File: config.mk
export PLATFORM = ihp-sg13g2
export DESIGN_NAME = axi4_lite_slave_regs
export DESIGN_NICKNAME = d
export VERILOG_FILES = /design/src/rtl/axi4_lite_slave_regs.sv
export SDC_FILE = /design/constraint.sdc
export NUM_CORES = 1
export LEC_CHECK = 0
export BUFFER_PORTS_ARGS = -buffer_cell sg13g2_buf_2
export CAP_MARGIN = 10
export CORE_MARGIN = 20
export CORE_UTILIZATION = 55
export DETAILED_ROUTE_END_ITERATION = 8
export PLACE_DENSITY_LB_ADDON = 0.25
export SETUP_SLACK_MARGIN = 0.4
export SLEW_MARGIN = 20
export SYNTH_ARGS = -nofsm -noshare
export SYNTH_HDL_FRONTEND = slang
export SYNTH_SLANG_ARGS = --single-unit
File: constraint.sdc
create_clock -name ACLK -period 1.6 [get_ports ACLK]
set_clock_uncertainty 0.05 [all_clocks]
set_input_delay 0.32 -clock ACLK [delete_from_list [all_inputs] [get_ports ACLK]]
set_output_delay 0.32 -clock ACLK [all_outputs]
set_load 0.02 [all_outputs]
File: src/rtl/axi4_lite_slave_regs.sv
// AXI4-Lite responder with a memory-mapped register file.
// Word 0 is a read-only ID register; words 1..NUM_REGS-1 are R/W with byte strobes.
module axi4_lite_slave_regs #(
    parameter int          NUM_REGS = 16,
    parameter logic [31:0] ID_VALUE = 32'h0A41_0001
) (
    input  logic        ACLK,
    input  logic        ARESETN,
    input  logic [31:0] AWADDR,
    input  logic        AWVALID,
    output logic        AWREADY,
    input  logic [31:0] WDATA,
    input  logic [3:0]  WSTRB,
    input  logic        WVALID,
    output logic        WREADY,
    output logic [1:0]  BRESP,
    output logic        BVALID,
    input  logic        BREADY,
    input  logic [31:0] ARADDR,
    input  logic        ARVALID,
    output logic        ARREADY,
    output logic [31:0] RDATA,
    output logic [1:0]  RRESP,
    output logic        RVALID,
    input  logic        RREADY
);

    localparam int          IDX_W       = $clog2(NUM_REGS);
    localparam logic [31:0] ADDR_LIMIT  = 32'(NUM_REGS * 4);
    localparam logic [1:0]  RESP_OKAY   = 2'b00;
    localparam logic [1:0]  RESP_SLVERR = 2'b10;

    typedef enum logic [1:0] {
        IDLE,
        ADDR,
        DATA,
        RESP
    } state_t;

    state_t      wstate_q, wstate_d;
    state_t      rstate_q, rstate_d;
    logic [31:0] awaddr_q, awaddr_d;
    logic [31:0] araddr_q, araddr_d;
    logic [1:0]  bresp_q, bresp_d;
    logic [1:0]  rresp_q, rresp_d;
    logic [31:0] rdata_q, rdata_d;
    logic [31:0] regs_q [NUM_REGS];
    logic [31:0] regs_d [NUM_REGS];

    logic [IDX_W-1:0] wrIdx;
    logic [IDX_W-1:0] rdIdx;
    logic             wrOk;
    logic             rdOk;

    function automatic logic addrLegal(input logic [31:0] addr);
        return (addr[1:0] == 2'b00) && (addr < ADDR_LIMIT);
    endfunction

    // Word 0 is the ID register, so it is never a legal write target.
    assign wrIdx = awaddr_q[2 +: IDX_W];
    assign rdIdx = araddr_q[2 +: IDX_W];
    assign wrOk  = addrLegal(awaddr_q) && (wrIdx != '0);
    assign rdOk  = addrLegal(araddr_q);

    assign AWREADY = (wstate_q == ADDR);
    assign WREADY  = (wstate_q == DATA);
    assign BVALID  = (wstate_q == RESP);
    assign BRESP   = bresp_q;
    assign ARREADY = (rstate_q == ADDR);
    assign RVALID  = (rstate_q == RESP);
    assign RDATA   = rdata_q;
    assign RRESP   = rresp_q;

    always_comb begin
        wstate_d = wstate_q;
        awaddr_d = awaddr_q;
        bresp_d  = bresp_q;
        regs_d   = regs_q;
        case (wstate_q)
            IDLE: begin
                if (AWVALID) begin
                    wstate_d = ADDR;
                end
            end
            ADDR: begin
                awaddr_d = AWADDR;
                wstate_d = DATA;
            end
            DATA: begin
                if (WVALID) begin
                    if (wrOk) begin
                        for (int b = 0; b < 4; b++) begin
                            if (WSTRB[b]) begin
                                regs_d[wrIdx][8*b +: 8] = WDATA[8*b +: 8];
                            end
                        end
                    end
                    bresp_d  = wrOk ? RESP_OKAY : RESP_SLVERR;
                    wstate_d = RESP;
                end
            end
            RESP: begin
                if (BREADY) begin
                    wstate_d = IDLE;
                end
            end
            default: wstate_d = IDLE;
        endcase
    end

    // The fetch samples regs_q, so a same-cycle write commit is not yet visible.
    always_comb begin
        rstate_d = rstate_q;
        araddr_d = araddr_q;
        rdata_d  = rdata_q;
        rresp_d  = rresp_q;
        case (rstate_q)
            IDLE: begin
                if (ARVALID) begin
                    rstate_d = ADDR;
                end
            end
            ADDR: begin
                araddr_d = ARADDR;
                rstate_d = DATA;
            end
            DATA: begin
                if (!rdOk) begin
                    rdata_d = '0;
                    rresp_d = RESP_SLVERR;
                end else begin
                    rdata_d = (rdIdx == '0) ? ID_VALUE : regs_q[rdIdx];
                    rresp_d = RESP_OKAY;
                end
                rstate_d = RESP;
            end
            RESP: begin
                if (RREADY) begin
                    rstate_d = IDLE;
                end
            end
            default: rstate_d = IDLE;
        endcase
    end

    always_ff @(posedge ACLK or negedge ARESETN) begin
        if (!ARESETN) begin
            wstate_q <= IDLE;
            rstate_q <= IDLE;
            awaddr_q <= '0;
            araddr_q <= '0;
            bresp_q  <= '0;
            rresp_q  <= '0;
            rdata_q  <= '0;
            for (int i = 0; i < NUM_REGS; i++) begin
                regs_q[i] <= '0;
            end
        end else begin
            wstate_q <= wstate_d;
            rstate_q <= rstate_d;
            awaddr_q <= awaddr_d;
            araddr_q <= araddr_d;
            bresp_q  <= bresp_d;
            rresp_q  <= rresp_d;
            rdata_q  <= rdata_d;
            regs_q   <= regs_d;
        end
    end

endmodule

==> results of run 1 <==
critical path: stages, from the launching register on:
cell and delay, ns:
dfrbpq_1 0.18, or4_1 0.22, buf_8 0.10, buf_8 0.07, nor4_2 0.21, nand4_1 0.26
buf_4 0.19, mux2_1 0.15
cell usage in the layout (no fill, tap or decap), drive strengths merged:
master,Yosys,final
or2,28,28
and3,25,25
o21ai,6,6
mux4,13,13
nand3b,2,2
and2,6,6
nand2b,73,73
or3,4,4
inv,10,11
nor2,6,6
mux2,732,732
nand2,88,88
nand4,9,9
buf,255,721
nor3,50,50
a21oi,21,21
nand3,24,24
or4,16,16
nor4,17,17
nor2b,10,10
a221oi,62,62
a22oi,52,52
dfrbpq,582,582
and4,32,32
tielo,1,2
state kept, by name (all words and copies together) (netlist names):
register  cells
regs_q      480
RDATA        32
araddr_q     32
awaddr_q     32
rstate_q      2
wstate_q      2
BRESP         1
RRESP         1
routing by layer:
| layer | global-route usage | vias up | part of all wire |
|---|---|---|---|
| Metal1 | - | 9078 | - |
| Metal2 | 0.269 | 8972 | 0.52 |
| Metal3 | 0.185 | 408 | 0.45 |
| Metal4 | 0.00281 | 2 | 0.031 |
| Metal5 | 0 | - | 0.00035 |
logic make-up after synthesis:
family | count (synthesis) | synth area share
AOI/OAI and AO/OA | 141 | 0.0334
DFF | 582 | 0.557
other | 1 | 0.000142
and+or+nand+nor | 390 | 0.0815
buffers and inverters | 265 | 0.0587
muxes | 745 | 0.269
worst max-delay path by stage:
stage | depth (start not counted) | to
2_1_floorplan | 8 | regs_q[128]
3_3_place_gp | 8 | regs_q[455]
3_5_place_dp | 8 | RDATA[9]
4_1_cts | 7 | regs_q[385]
5_1_grt | 7 | regs_q[454]
6_report | 7 | regs_q[454]
cell type report:
class,instances,area (um^2)
fillers,3827,30200
flip-flops and latches,582,28500
multi-input cells,1276,19800
repair buffers,624,7950
clock buffers,97,4400
inverters,10,58.1
tie cells,2,14.5
clock inverters,1,7.26
what timing repair did:
action | 4_1_cts | 5_1_grt
setup buffers | 56 | 26
hold buffers | 0 | 0
pin swaps | 58 | 40
gates resized for setup | 104 | 96
setup endpoints to repair | 528 | 534
power breakdown:
group          internal [mW]  switching, mW  total (mW)
Sequential              20.9          0.474        21.4
Clock                   8.80           4.35        13.1
Combinational           4.56           3.99        8.55
Total                   34.3           8.81        43.1
through the flow:
step,std cells,worst slack [ns],instance area [um^2]
finish,2592,0.0398,60800
global route,2592,-0.0597,60800
CTS,2566,0.107,59800
detailed placement,2412,-0.133,54200
global placement,2410,-0.0969,54200
floorplan,2125,0.239,51500
==> impl_results.md, run 1 <==
- Status: finished, violations left
- Violated checks: fanout limit
- Reg2reg start: awaddr_q[24]
- Setup crit end kind: register
- Synth area leaders: dfrbpq_1 (56%), mux2_1 (26%), buf_8 (2.2%)
- Synth Warn #: 1
- CTS max path bufs: 3
- Gr usage total: 0.112
- Cell accounting for the most synthesized area: dfrbpq_1
- Worst setup path startpoint: awaddr_q[24]
- CTS tree: done
- Vias: 18500
- Wire per inst: 40.2 um
- Hold path start: BREADY
- Post-Syn Area per Cell: 24.1 um^2
- Nets@finish: 2693
- WL Metal2: 53900 um
- Max FO, Critical Path: 8
- Area grow syn2layout: 18.7%
- Core Util, Final: 0.668
- Clock slew at reported path FFs: 0.02 ns
- Starting Density: 0.562
- Dpl hpwl: 74200 um
- Synth Flop Type: dfrbpq_1
- Hold endpoint: wstate_q[1]
- LEAKAGE: 2430 nW
- Port-buffer cells: 145
- Setup TNS: 0 ns
- Initial antenna violation count: 0
- Post-layout min period: 1.56 ns
- Reg2Reg Depth: 7
- RePlAce Congestion: 0.516
- Synthesized instance count: 2124
- Drt pass-1 iters: 5
- Slew Limit Fails: 0
- Top-area cell type share of the netlist area: 0.557
- Worst IR Drop VDD: 21.1 mV
- Worst-Skew Late Latency: 0.34 ns
- Cell Area, Synth: 0.0512 mm^2
- TritonCTS buffer count: 90
- Die ar.: 0.119 mm^2
- Sequential-to-total area share from yosys stat: 0.557
- Final Cycle Share: 0.975
- Reg2reg end: regs_q[454]
- Vias in the first global route: 19700
- N_taps: 0
- Worst Max-Slew Pin Slew: 0.300 ns
- Worst hold path class: in2reg
- Commonest cells in the netlist: mux2_1 (732), dfrbpq_1 (582), buf_1 (135)
- Final ANT Viol Nets: 0
- Final Hold Vio Count: 0
- Rel. slew slack: 0.880
- Final wirelength: 104000 um
- Drc violations: 0
- CTS sink count: 582
- Worst Setup Start Kind: register
- Min Hold Slack: 0.0813 ns
- Largest net degree at the start of global routing: 17
- WL Metal3: 47000 um
- CTS H-tree depth: 4
- Total power: 43.1 mW
- Reg2reg setup slack: 0.04 ns
- Rows: 79
- Share of cells above drive strength 1: 0.227
- Worst Path Class, Setup: reg2reg
- PD cells: 709 mW/mm^2
- WP data arrival: 1.72 ns
- Die X-Extent: 345 um
- Most frequent cell after synthesis: mux2_1
- Die height: 345 um
- Vias per inst: 7.12
- WP data required: 1.76 ns
- First-pass GRT wire length: 154000 um
- # diodes: 0
- Top Ports: 148
- FF+latch count, synth: 582
- Max-fanout violation count: 1
- Fmax: 641 MHz
- Worst Hold Depth: 2
- Count of cell types in the netlist: 31
- Final setup fails: 0
- DRT iter0 DRCs: 969
- RSZ-0062 raised after global routing: yes
- Clock Tree Root: buf_16
- Routed wl Metal4: 3210 um
- Max Cap Violations: 0
- Core area: 0.0910 mm^2
- Total gr overflow: 0
Note: power is estimated with default switching activity, not from simulation.
==> run 2, diff against run 1 <==
--- a/config.mk
+++ b/config.mk
@@ -7,8 +7,11 @@
 export LEC_CHECK = 0
 export BUFFER_PORTS_ARGS = -buffer_cell sg13g2_buf_2
 export CAP_MARGIN = 10
+export CELL_PAD_IN_SITES_DETAIL_PLACEMENT = 1
+export CELL_PAD_IN_SITES_GLOBAL_PLACEMENT = 1
+export CORE_ASPECT_RATIO = 0.5
 export CORE_MARGIN = 20
-export CORE_UTILIZATION = 55
+export CORE_UTILIZATION = 52
 export DETAILED_ROUTE_END_ITERATION = 8
 export PLACE_DENSITY_LB_ADDON = 0.25
 export SETUP_SLACK_MARGIN = 0.4
==> impl_results.md, run 2 (synthesized netlist as in run 1, its figures left out) <==
- Status: finished, violations left
- Violated checks: fanout limit, setup timing
- Drt pass-1 iters: 4
- Register name with the most flops: regs_q
- Nets@finish: 2694
- Max FO, Critical Path: 8
- Final wirelength: 111000 um
- Share of cells above drive strength 1: 0.227
- Final setup margin: -0.000707 ns
- WP data required: 1.76 ns
- Final cell count without fillers: 2593
- Vias per inst: 7.08
- Commonest cells after routing, fill and taps aside: mux2_1 (732), dfrbpq_1 (570), buf_1 (229)
- Setup TNS: -0.000707 ns
- Worst hold path class: in2reg
- Clock Tree Root: buf_16
- Starting Density: 0.536
- Worst Setup Start Kind: register
- Rows: 57
- Switching share of power: 0.208
- Rel. slew slack: 0.876
- Dpl hpwl: 79700 um
- Worst-Skew Late Latency: 0.33 ns
- DP Worst Slack: -0.0622 ns
- LEAKAGE: 2470 nW
- CTS H-tree depth: 4
- Worst Path Class, Setup: reg2reg
- Slew Limit Fails: 0
- Setup crit end kind: register
- First-pass GRT wire length: 163000 um
- Min Hold Slack: 0.0878 ns
- Total gr overflow: 0
- Fmax: 625 MHz
- Final setup fails: 1
- Final Instance Area: 0.0608 mm^2
- Max-fanout violation count: 1
- Initial antenna violation count: 0
- Clock share of power: 0.304
- Die height: 262 um
- Clock slew at reported path FFs: 0.02 ns
- CTS max path bufs: 3
- Vias in the first global route: 20300
- Int Power: 34.4 mW
- CTS tree: done
- N_taps: 0
- Core Util, Final: 0.637
- Worst Max-Slew Pin Slew: 0.311 ns
- Max Cap Violations: 0
- Area grow syn2layout: 18.8%
- Core area: 0.0955 mm^2
- Max reg flops: 480
- DRT iter0 DRCs: 797
- Commonest non-fill, non-tap cell in the layout: mux2_1
- PD cells: 715 mW/mm^2
- Seq pwr share: 0.491
- Largest net degree at the start of global routing: 17
- Final ANT Viol Nets: 0
- Multi-input gate area: 0.0198 mm^2
- Gr usage total: 0.111
- # fillers: 4984
- Dpl cells: 2431
- Wire per inst: 42.7 um
- Reg area: 0.0285 mm^2
- Die X-Extent: 484 um
- Comb power frac: 0.205
- WP data arrival: 1.76 ns
- Total power: 43.5 mW
- Worst IR Drop VDD: 10.1 mV
- Top Ports: 148
- CTS sink count: 582
- Die ar.: 0.127 mm^2
- TritonCTS buffer count: 90
- # diodes: 0
- Drc violations: 0
- Vias: 18300
- Cell Area, Placed: 0.0543 mm^2
- Post-layout min period: 1.60 ns
- Final Hold Vio Count: 0
- Port-buffer cells: 145
- Switching Power: 9.06 mW
- Final Cycle Share: 1.00
- RePlAce Congestion: 0.543
- RSZ-0062 raised after global routing: yes
==> run 2: cell types whose count changed in the layout (fill, tap and decap cells not counted), sizes merged <==
cell,previous run,this run
buf,721,722
==> run 2: routing by layer <==
layer / wire length, um / share of wire / vias to the layer above / global-route usage
Metal1: - / - / 9079 / -
Metal2: 55400 / 0.50 / 9007 / 0.251
Metal3: 53700 / 0.49 / 258 / 0.197
Metal4: 1620 / 0.015 / 2 / 0.000562
Metal5: 30 / 0.00027 / - / 0
==> run 2: worst max-delay path, stage by stage, from the launching register on <==
cell and delay [ns]:
dfrbpq_2 0.18, or4_1 0.22, buf_8 0.10, buf_16 0.08
buf_4 0.08, or4_1 0.23, buf_8 0.12, nor3_2 0.11
buf_8 0.12, mux2_1 0.17
==> run 2: final timing paths <==
path	cells after the start	start	slack (ns)	end
max	9	awaddr_q[24]	-0.0007	regs_q[143]
min	2	BREADY	0.09	wstate_q[1]
max reg2reg	9	awaddr_q[24]	-0.0007	regs_q[143]
min reg2reg	2	RRESP[1]	0.26	RRESP[1]
max in group asynchronous	5	ARESETN	0.53	regs_q[273]
min in group asynchronous	1	ARESETN	0.26	regs_q[269]
==> run 2: area by class of cell <==
cell class	instances	area share
Sequential cell	582	0.469
Multi-Input combinational cell	1276	0.326
Timing Repair Buffer	625	0.131
Clock buffer	97	0.0724
Inverter	10	0.000985
Tie cell	2	0.000239
Clock inverter	1	0.000119
==> run 2: repair_timing <==
item,4_1_cts,5_1_grt
pin swaps,45,39
resized for setup,144,65
cloned,0,0
setup buffers,40,24
endpoints found under the setup margin,541,549
hold buffers,0,0
endpoints found under the hold margin,0,0
==> run 2: power by group through the flow <==
stage	Sequential, mW	Combinational [mW]	Clock (mW)
2_1_floorplan	21.3	4.97	0
3_3_place_gp	21.5	7.50	0
3_5_place_dp	21.5	7.61	0
4_1_cts	21.3	8.58	13.3
5_1_grt	21.4	9.43	13.8
6_report	21.4	8.92	13.2
==> run 3, diff against run 2 <==
--- a/config.mk
+++ b/config.mk
@@ -13,7 +13,7 @@
 export CORE_MARGIN = 20
 export CORE_UTILIZATION = 52
 export DETAILED_ROUTE_END_ITERATION = 8
-export PLACE_DENSITY_LB_ADDON = 0.25
+export PLACE_DENSITY = 0.8
 export SETUP_SLACK_MARGIN = 0.4
 export SLEW_MARGIN = 20
 export SYNTH_ARGS = -nofsm -noshare
==> impl_results.md, run 3 (synthesized netlist as in run 1, its figures left out) <==
- WP data required: 1.76 ns
- Int Power: 34.2 mW
- Violated checks: fanout limit, setup timing
- Max Cap Violations: 0
- Vias: 18900
- Final Cycle Share: 1.02
- Seq pwr share: 0.493
- DRT iter0 DRCs: 1042
- Worst-Skew Late Latency: 0.33 ns
- Largest net degree at the start of global routing: 17
- Final setup fails: 39
- Worst hold path class: in2reg
- Die ar.: 0.127 mm^2
- Worst Max-Slew Pin Slew: 0.266 ns
- Final wirelength: 116000 um
- Die X-Extent: 484 um
- Worst Setup Start Kind: register
- Area grow syn2layout: 18.3%
- N_taps: 0
- Clock share of power: 0.307
- CTS tree: done
- Final setup margin: -0.0251 ns
- Post-layout min period: 1.63 ns
- Max FO, Critical Path: 8
- RSZ-0062 raised after global routing: yes
- Nets@finish: 2702
- Switching Power: 9.24 mW
- Status: finished, violations left
- Top Ports: 148
- Max reg flops: 480
- Dpl hpwl: 80400 um
- CTS H-tree depth: 4
- Die height: 262 um
- Port-buffer cells: 145
- PD cells: 717 mW/mm^2
- CTS sink count: 582
- Initial antenna violation count: 0
- Core area: 0.0955 mm^2
- Worst Path Class, Setup: reg2reg
- Total gr overflow: 0
- Share of cells above drive strength 1: 0.228
- # fillers: 5025
- Commonest cells after routing, fill and taps aside: mux2_1 (732), dfrbpq_1 (570), buf_2 (235)
- Final Hold Vio Count: 0
- Worst Hold Depth: 3
- RePlAce Congestion: 0.536
- Gr usage total: 0.117
- Slew Limit Fails: 0
- Reg2Reg Depth: 9
- Switching share of power: 0.213
- Final ANT Viol Nets: 0
- Final Instance Area: 0.0605 mm^2
- Vias in the first global route: 20700
- Commonest non-fill, non-tap cell in the layout: mux2_1
- Setup crit end kind: register
- CTS max path bufs: 3
- Clock slew at reported path FFs: 0.02 ns
- First-pass GRT wire length: 171000 um
- Max-fanout violation count: 1
- WP data arrival: 1.78 ns
- Setup TNS: -0.351 ns
- Rel. slew slack: 0.894
- Clock Tree Root: buf_16
- # diodes: 0
- Comb power frac: 0.201
- Min Hold Slack: 0.130 ns
- Vias per inst: 7.27
- Register name with the most flops: regs_q
- Drt pass-1 iters: 5
- Drc violations: 0
- Rows: 57
- Worst IR Drop VDD: 18.1 mV
- Fmax: 615 MHz
- LEAKAGE: 2460 nW
- Cell Area, Placed: 0.0546 mm^2
- Wire per inst: 44.6 um
- Starting Density: 0.536
- TritonCTS buffer count: 90
[run 3: metrics by stage]
stage	util	total power, mW	instances	worst slack (ns)
6_report	0.634	43.4	2601	-0.0251
5_1_grt	0.634	44.5	2601	-0.0963
4_1_cts	0.631	43.1	2584	-0.0264
3_5_place_dp	0.571	29.2	2447	-0.114
3_3_place_gp	0.571	29.0	2445	-0.0473
2_1_floorplan	-	26.2	2125	0.239
[run 3: layer usage]
metal	up-vias	share of wire	GRT usage	wire length [um]
Metal2	9361	0.51	0.277	59500
Metal5	-	0.00020	0	23
Metal1	9102	-	-	-
Metal3	433	0.46	0.194	53300
Metal4	5	0.027	0.00364	3140
[run 3: what timing repair did]
| item | CTS | global route |
|---|---|---|
| hold endpoints to repair | 0 | 1 |
| setup endpoints to repair | 533 | 549 |
| hold buffers | 0 | 1 |
| setup buffers | 39 | 16 |
| gates resized for setup | 130 | 28 |
| pin swaps | 44 | 25 |
[run 3: final timing paths]
check | from | end | slack (ns)
worst max-delay path | awaddr_q[10] | regs_q[153] | -0.03
worst min-delay path | ARADDR[5] | araddr_q[5] | 0.13
worst max register to register | awaddr_q[10] | regs_q[153] | -0.03
worst min register to register | RRESP[1] | RRESP[1] | 0.25
max in group asynchronous | ARESETN | regs_q[329] | 0.68
min in group asynchronous | ARESETN | awaddr_q[16] | 0.20
[run 3: layout make-up]
cell class	instances	area, um^2	area share
Sequential cell	582	28500	0.471
Multi-Input combinational cell	1276	19800	0.328
Timing Repair Buffer	633	7690	0.127
Clock buffer	97	4400	0.0727
Inverter	10	56.2	0.000929
Tie cell	2	14.5	0.000240
Clock inverter	1	7.26	0.000120
[run 3: worst max-delay path, cell delays in order (launching register included)]
cell and delay (ns):
dfrbpq_1 0.17, or4_1 0.30, buf_8 0.12, buf_16 0.07, or4_1 0.20, buf_8 0.10
buf_16 0.07, nor3_2 0.09, buf_8 0.13, mux2_1 0.18
[run 3: power by group through the flow]
stage / Sequential (mW) / Clock (mW) / Combinational [mW]
6_report: 21.4 / 13.3 / 8.72
5_1_grt: 21.4 / 13.8 / 9.18
4_1_cts: 21.4 / 13.3 / 8.40
3_5_place_dp: 21.5 / 0 / 7.69
3_3_place_gp: 21.5 / 0 / 7.56
2_1_floorplan: 21.3 / 0 / 4.97
